[src/rtl/load_store_unit.sv]
// Byte-addressed load/store front end for a word-addressed RAM: alignment, lane select, extension, sub-word RMW.
// One request in flight; fault 1 cycle, load/word store 2, sub-word store 3; req_ready high only in IDLE.
module load_store_unit #(
  parameter int N = 32,
  parameter int M = 256
) (
  input  logic         clk,
  input  logic         rst,
  input  logic         req_valid,
  output logic         req_ready,
  input  logic         req_write,
  input  logic [1:0]   req_size,
  input  logic         req_unsigned,
  input  logic [N-1:0] req_addr,
  input  logic [N-1:0] req_wdata,
  output logic         resp_valid,
  output logic [N-1:0] resp_rdata,
  output logic         resp_misaligned,
  output logic         resp_oob,
  output logic [N-1:0] mem_address,
  output logic [N-1:0] mem_data_input,
  output logic         mem_memread,
  output logic         mem_memwrite,
  input  logic [N-1:0] mem_data
);

  typedef enum logic [2:0] {
    IDLE      = 3'd0,
    LOAD      = 3'd1,
    STORE     = 3'd2,
    RMW_READ  = 3'd3,
    RMW_WRITE = 3'd4,
    RESP      = 3'd5
  } state_t;

  state_t       state_q, state_d;
  logic         write_q, write_d;
  logic [1:0]   size_q, size_d;
  logic         unsigned_q, unsigned_d;
  logic [N-1:0] addr_q, addr_d;
  logic [N-1:0] wdata_q, wdata_d;
  logic [N-1:0] merge_q, merge_d;
  logic [N-1:0] rdata_q, rdata_d;
  logic         mis_q, mis_d;
  logic         oob_q, oob_d;

  logic         mis_in;
  logic         oob_in;
  logic [4:0]   byte_sh;
  logic [7:0]   lane_b;
  logic [15:0]  lane_h;
  logic [N-1:0] load_ext;
  logic [N-1:0] merged;

  // Fault classification is done on the live request so a bad access never reaches memory.
  always_comb begin
    mis_in = (req_size == 2'b11) ||
             (req_size == 2'b01 && req_addr[0]) ||
             (req_size == 2'b10 && req_addr[1:0] != 2'b00);
    oob_in = ({2'b00, req_addr[N-1:2]} >= N'(M));
  end

  always_comb begin
    byte_sh = {addr_q[1:0], 3'b000};
    lane_b  = mem_data[byte_sh +: 8];
    lane_h  = addr_q[1] ? mem_data[N-1:N-16] : mem_data[15:0];
    case (size_q)
      2'b00:   load_ext = unsigned_q ? {{(N-8){1'b0}}, lane_b} : {{(N-8){lane_b[7]}}, lane_b};
      2'b01:   load_ext = unsigned_q ? {{(N-16){1'b0}}, lane_h} : {{(N-16){lane_h[15]}}, lane_h};
      default: load_ext = mem_data;
    endcase
    merged = merge_q;
    if (size_q == 2'b00) begin
      merged[byte_sh +: 8] = wdata_q[7:0];
    end else begin
      merged[{addr_q[1], 4'b0000} +: 16] = wdata_q[15:0];
    end
  end

  always_ff @(posedge clk) begin
    if (rst) begin
      state_q    <= IDLE;
      write_q    <= 1'b0;
      size_q     <= 2'b00;
      unsigned_q <= 1'b0;
      addr_q     <= '0;
      wdata_q    <= '0;
      merge_q    <= '0;
      rdata_q    <= '0;
      mis_q      <= 1'b0;
      oob_q      <= 1'b0;
    end else begin
      state_q    <= state_d;
      write_q    <= write_d;
      size_q     <= size_d;
      unsigned_q <= unsigned_d;
      addr_q     <= addr_d;
      wdata_q    <= wdata_d;
      merge_q    <= merge_d;
      rdata_q    <= rdata_d;
      mis_q      <= mis_d;
      oob_q      <= oob_d;
    end
  end

  always_comb begin
    state_d    = state_q;
    write_d    = write_q;
    size_d     = size_q;
    unsigned_d = unsigned_q;
    addr_d     = addr_q;
    wdata_d    = wdata_q;
    merge_d    = merge_q;
    rdata_d    = rdata_q;
    mis_d      = mis_q;
    oob_d      = oob_q;
    case (state_q)
      IDLE: begin
        if (req_valid && req_ready) begin
          write_d    = req_write;
          size_d     = req_size;
          unsigned_d = req_unsigned;
          addr_d     = req_addr;
          wdata_d    = req_wdata;
          if (mis_in || oob_in) begin
            state_d = RESP;
            rdata_d = '0;
            mis_d   = mis_in;
            oob_d   = oob_in;
          end else if (!req_write) begin
            state_d = LOAD;
          end else if (req_size == 2'b10) begin
            state_d = STORE;
          end else begin
            state_d = RMW_READ;
          end
        end
      end
      LOAD: begin
        rdata_d = load_ext;
        mis_d   = 1'b0;
        oob_d   = 1'b0;
        state_d = RESP;
      end
      STORE, RMW_WRITE: begin
        rdata_d = '0;
        mis_d   = 1'b0;
        oob_d   = 1'b0;
        state_d = RESP;
      end
      RMW_READ: begin
        merge_d = mem_data;
        state_d = RMW_WRITE;
      end
      RESP:    state_d = IDLE;
      default: state_d = IDLE;
    endcase
  end

  // Enables are gated by rst so a write in flight is suppressed in the reset cycle itself.
  always_comb begin
    req_ready      = (state_q == IDLE) && !rst;
    mem_memread    = ((state_q == LOAD) || (state_q == RMW_READ)) && !rst;
    mem_memwrite   = ((state_q == STORE) || (state_q == RMW_WRITE)) && !rst;
    mem_data_input = (state_q == RMW_WRITE) ? merged : wdata_q;
    resp_valid     = (state_q == RESP) && !rst;
  end

  assign mem_address     = {2'b00, addr_q[N-1:2]};
  assign resp_rdata      = rdata_q;
  assign resp_misaligned = mis_q;
  assign resp_oob        = oob_q;

  logic unused_write;
  assign unused_write = write_q;

endmodule

[config.mk]
export PLATFORM = asap7
export DESIGN_NAME = load_store_unit
export DESIGN_NICKNAME = d
export VERILOG_FILES = /design/src/rtl/load_store_unit.sv
export SDC_FILE = /design/constraint.sdc
export NUM_CORES = 1
export LEC_CHECK = 0
export BUFFER_PORTS_ARGS = -buffer_cell BUFx2_ASAP7_75t_R
export CAP_MARGIN = 5
export CELL_PAD_IN_SITES_DETAIL_PLACEMENT = 1
export CELL_PAD_IN_SITES_GLOBAL_PLACEMENT = 1
export CORE_UTILIZATION = 45
export CORNER = TC
export CTS_BUF_LIST = BUFx8_ASAP7_75t_R
export DETAILED_ROUTE_END_ITERATION = 12
export GPL_ROUTABILITY_DRIVEN = 0
export PLACE_DENSITY = 0.95
export SYNTH_ARGS = -nofsm -noshare
export SYNTH_HDL_FRONTEND = slang
export SYNTH_SLANG_ARGS = --single-unit
[constraint.sdc]
# times in ps, capacitances in fF
create_clock -name clk -period 480 [get_ports clk]
set_input_delay 24 -clock clk [delete_from_list [all_inputs] [get_ports clk]]
set_output_delay 24 -clock clk [all_outputs]
set_load 3 [all_outputs]
# Word level (Yosys, flattened, before mapping)
# Index checks and enable logic that the tools add are counted.
op_classes:
  magnitude_cmp: 1
  eq_ne: 11
  shifts: 5
  addsub: 2
  n_mux: 22
  n_reduce_logical: 23
ops:
  columns: ["cell", "n"]
  rows:
  - ["$mux W32", 6]
  - ["$pmux W32 S3", 1]
  - ["$bwmux W32", 2]
  - ["$pmux W32 S2", 1]
  - ["$shift A16 B7 Y32 const A", 1]
  - ["$shift A8 B7 Y32 const A", 1]
  - ["$shiftx A16 B7 Y32", 1]
  - ["$shiftx A32 B6 Y8", 1]
  - ["$shiftx A8 B7 Y32", 1]
  - ["$ge A30 B9 Y1 const B", 1]
  - ["$mux W16", 1]
  - ["$neg A5 Y7", 2]
  - ["$pmux W3 S3", 1]
  - ["$logic_and A1 B1 Y1", 7]
  - ["$eq A3 B2 Y1 const B", 2]
  - ["$eq A3 B3 Y1 const B", 2]
  - ["$mux W3", 2]
  - ["$reduce_and A3 Y1", 2]
  - ["$logic_or A1 B1 Y1", 5]
  - ["$mux W1", 5]
  - ["$eq A2 B1 Y1 const B", 2]
  - ["$eq A2 B2 Y1 const B", 2]
  - ["$ne A2 B2 Y1 const B", 2]
  - ["$pmux W1 S2", 2]
  - ["10 further kinds", 11]
totals:
  input_bits: 103
  ff_bits: 136
  wordCells: 73
  out_inout_bits: 102

# Depth between registers and ports, before layout
depth:
  depth_word: 8
  ltp_mapped: 8
  mapped_depth_nobuf: 5

# Worst setup path after synthesis
# Ideal clock, no wire load.
synth_path:
  kind: "register to output"
  start: "register size_q[1]"
  end: "output mem_data_input[22]"
  path_slack_ps: 186.2
  required_time_ps: 456.0
  arrival_time_ps: 269.8
  path_stages_with_launch: 9
  n_path_buf: 3
  cell_sequence: "DFFHQNx1 -> BUFx2 -> AND2x2 -> AO21x1 -> BUFx2 -> BUFx2 -> NAND2x1 -> OA211x2 -> AO21x1"
synth_via:
  elab_chain_cells: 3
synth_rtl:
  columns: ["element", "line", "text"]
  rows:
  - ["start, declared", "38", "logic [1:0] size_q, size_d;"]
  - ["start signal, assigned", "95", "size_q <= size_d;"]
  - ["$logic_not A2 Y1", "73", "if (size_q == 2'b00) begin"]
  - ["$mux W32", "73", null]
  - ["$mux W32", "165", "mem_data_input = (state_q == RMW_WRITE) ? merged : wdata_q;"]
  - ["end, declared", "21", "output logic [N-1:0] mem_data_input,"]
# Every way passes these cells.

# Worst setup path in the final report
layout_path:
  start: "register state_q[0]"
  end: "output mem_data_input[18]"
layout_via:
  elab_chain_cells: 2
layout_rtl:
  columns: ["element", "line", "text"]
  rows:
  - ["start, declared", "36", "state_t state_q, state_d;"]
  - ["start signal, assigned", "93", "state_q <= state_d;"]
  - ["$eq A3 B3 Y1", "165", null]
  - ["$mux W32", "165", null]
# Every way passes these cells.

==> results_dict.tcl <==
set metrics [dict create \
    period_minus_slack_ps 444 \
    yosysTopAreaCellShare_pct 37.5 \
    rr_startpoint "size_q[1]" \
    seq_area_frac_synth_pct 37.5 \
    end_kind "primary output" \
    avgViaCountPerCell 7.58 \
    synth_comb_area_leader "compound AO/OA/AOI/OAI gates" \
    synth_compound_area_share_pct 35.6 \
    syn_area_um2 106 \
    grt_max_degree 80 \
    drtIter0Drc 243 \
    detail_route.wl_per_cell_um 2.62 \
    cts_resized 0 \
    p_leak_nw 120 \
    vias 9404 \
    synthAdderAreaFrac_pct 0 \
    yosysWarnings 1 \
    async_flop_share_pct 0 \
    core_area_um2 231 \
    outcome "completed" \
    cp.required_ps 456 \
    cts_root_buf "BUFx8" \
    clockBufferDepth 2 \
    cpMaxStageDelayCell "DFFHQNx1" \
    drtAntennaViolNets 0 \
    endpoint "mem_data_input[18]" \
    tns_ps 0 \
    cts.sinks 136 \
    synthCells 841 \
    setup_violations 0 \
    io_pins 205 \
    antenna_cells 0 \
    instances_no_fill 1241 \
    critPathKind "reg -> out" \
    hold_start "req_wdata[31]" \
    core.rowCount 56 \
    worstPathArrival_ps 420 \
    syn_avg_cell_area_um2 0.126 \
    place_inst 1062 \
    clkTransAtPathRegs_ps 15 \
    min_path_type "in -> reg" \
    initial_utilization_pct 45.8 \
    grt_usage_pct 12.7 \
    finalInstanceArea_um2 131 \
    rrSetupSlack_ps 99 \
    area_growth_pct 24.2 \
    crit_path_cell_trace "NAND2x1 -> NOR2x1 -> OA211x2 -> AO21x1 -> BUFx2" \
    worstRegToRegCells 5 \
    cts_buffers 17 \
    clock_latency_ps 65 \
    io_buffers 202 \
    layout.nets 1219 \
    route.m4.wl_um 393 \
    totalPowerFinal_w 0.000923 \
    clock_skew_ps 5.10 \
    first_pass_iters 4 \
    dieHeight_um 17.3 \
    grt_pass1_vias 8881 \
    synth_top_cell_by_area "DFFHQNx1" \
    grt_remaining_overflow 0 \
    drive_gt1_share_pct 48.0 \
    synth.area.top_cells "DFFHQNx1 37%, BUFx2 6.3%, OA21x2 6.2%" \
    rsz0062_at_grt "false" \
    max_stage_delay_ps 91 \
    grt_pass1_wl_um 4840 \
    dieArea_um2 300 \
    m3WireLength_um 1680 \
    worst_slew_pin_slew_ps 214 \
    maxCapViolations 0 \
    wl_um 3250 \
    dominantRegCellSynth "DFFHQNx1" \
    slew_headroom_pct 33.0 \
    remaining_drc_errors 0 \
    cp-start-kind "flip-flop" \
    ir_drop_mv 2.64 \
    powerDensity_nw_per_um2 7020 \
    cts_tree "built" \
    synth.distinct_cells 33 \
    placed_area_um2 116 \
    dpl.hpwl_um 2080 \
    crit_fanout 25 \
    synthXorXnorAreaFrac_pct 0.152 \
    post-route-util_pct 56.9 \
    max_freq_mhz 2250 \
    die_w_um 17.3 \
    r2r-end "resp_rdata[7]" \
    fin_crit_sh_pct 92.5 \
    cp-startpoint "state_q[0]" \
    yosys.area_share.simple_pct 14.7 \
    drt-m2-wl_um 1060 \
    final_hold_viol_count 0 \
    htreeDepth 4 \
    drv_slew 0 \
    synth_seq_cells 136 \
]
[report_power, final]
part | internal, W | total [W] | switching, W
logic | 0.000113 | 0.000247 | 0.000134
registers | 0.000369 | 0.000391 | 0.0000221
clock network | 0.000144 | 0.000284 | 0.000140
total | 0.000627 | 0.000923 | 0.000296
[cells in the final DEF (no fill, tap or decap), types with 2 or more instances in the layout]
master,instances
BUFx2,349
DFFHQNx1,136
INVx1,104
NAND2x1,71
AO21x1,65
OA21x2,64
OA211x2,50
AND3x1,46
OAI22x1,33
AOI21x1,28
OAI21x1,28
AND2x2,21
BUFx8,19
AO221x1,16
OR3x1,15
AO22x1,14
OR4x1,7
OA222x2,7
BUFx3,7
AOI22x1,6
NOR2x1,5
INVx2,5
AO32x1,5
AO222x2,4
OR2x2,3
OR5x1,3
OA22x2,2
AOI211x1,2
TIELOx1,2
INVx3,2
INVx4,2
INVx6,2
[synthesized netlist by cell type, types with 2 or more instances]
| master | count |
|---|---|
| DFFHQNx1 | 136 |
| INVx1 | 103 |
| BUFx2 | 92 |
| NAND2x1 | 71 |
| AO21x1 | 66 |
| OA21x2 | 64 |
| OA211x2 | 50 |
| AND3x1 | 46 |
| OAI22x1 | 33 |
| AOI21x1 | 28 |
| OAI21x1 | 28 |
| AND2x2 | 21 |
| AO221x1 | 16 |
| OR3x1 | 15 |
| AO22x1 | 14 |
| OA222x2 | 7 |
| OR4x1 | 7 |
| AOI22x1 | 6 |
| AO32x1 | 5 |
| NOR2x1 | 5 |
| AO222x2 | 4 |
| BUFx3 | 4 |
| BUFx12f | 3 |
| OR2x2 | 3 |
| OR5x1 | 3 |
| AOI211x1 | 2 |
| BUFx4f | 2 |
| OA22x2 | 2 |
[how the worst min path moves through the flow]
stage / to / slack [ps] / depth (start not counted)
3_5_place_dp: state_q[1] / 45 / 2
3_3_place_gp: state_q[1] / 45 / 2
5_1_grt: wdata_q[31] / 0.07 / 3
2_1_floorplan: state_q[1] / 26 / 1
6_report: wdata_q[31] / 2 / 3
4_1_cts: merge_q[20] / 0.04 / 2
[routing by layer]
| metal | share of wire [%] | vias up | GRT usage [%] |
|---|---|---|---|
| M6 | 0 | 0 | 0 |
| M4 | 12 | 129 | 5.03 |
| M1 | - | 3469 | - |
| M7 | 0 | - | 0 |
| M5 | 3.6 | 0 | 3.49 |
| M2 | 33 | 5059 | 26.0 |
| M3 | 52 | 747 | 27.4 |
[cell type report]
type | instances | area, µm²
Sequential cell | 136 | 39.7
Timing Repair Buffer | 357 | 26.2
Tie cell | 2 | 0.0875
Clock buffer | 19 | 3.32
Multi-Input combinational cell | 499 | 53.4
Tap cell | 112 | 3.27
Clock inverter | 13 | 0.977
Fill cell | 1717 | 99.6
Inverter | 103 | 4.52
[state kept, by name, indices dropped and copies added, names as in the netlist]
register,flops
addr_q,32
merge_q,32
resp_rdata,32
wdata_q,32
state_q,3
size_q,2
resp_misaligned,1
resp_oob,1
unsigned_q,1
[repair_timing]
item | in CTS | in global routing
endpoints found under the hold margin | 91 | 16
hold buffers | 131 | 16
setup buffers | 0 | 0
[critical path: cells and delay by family, from the launching register on]
family                 cells  cell delay (ps)
buffers and inverters      1               25
DFF                        1               91
AOI/OAI and AO/OA          2              112
and+or+nand+nor            2              120
[kinds of logic (layout without fill, tap and decap cells)]
| family | Yosys count | count (layout) |
|---|---|---|
| XOR/XNOR | 1 | 1 |
| flip-flops | 136 | 136 |
| AND/OR/NAND/NOR | 173 | 173 |
| other | 1 | 2 |
| buffers and inverters | 205 | 492 |
| AO/OA/AOI/OAI | 325 | 325 |
[metrics by stage]
stage,setup WS (ps),hold WS [ps]
floorplan,186,25.9
global placement,122,45.3
detailed placement,114,45.0
CTS,43.6,0.0416
finish,36.1,1.72
global route,23.9,0.0687
No activity file was read; power rests on OpenSTA's default activity.
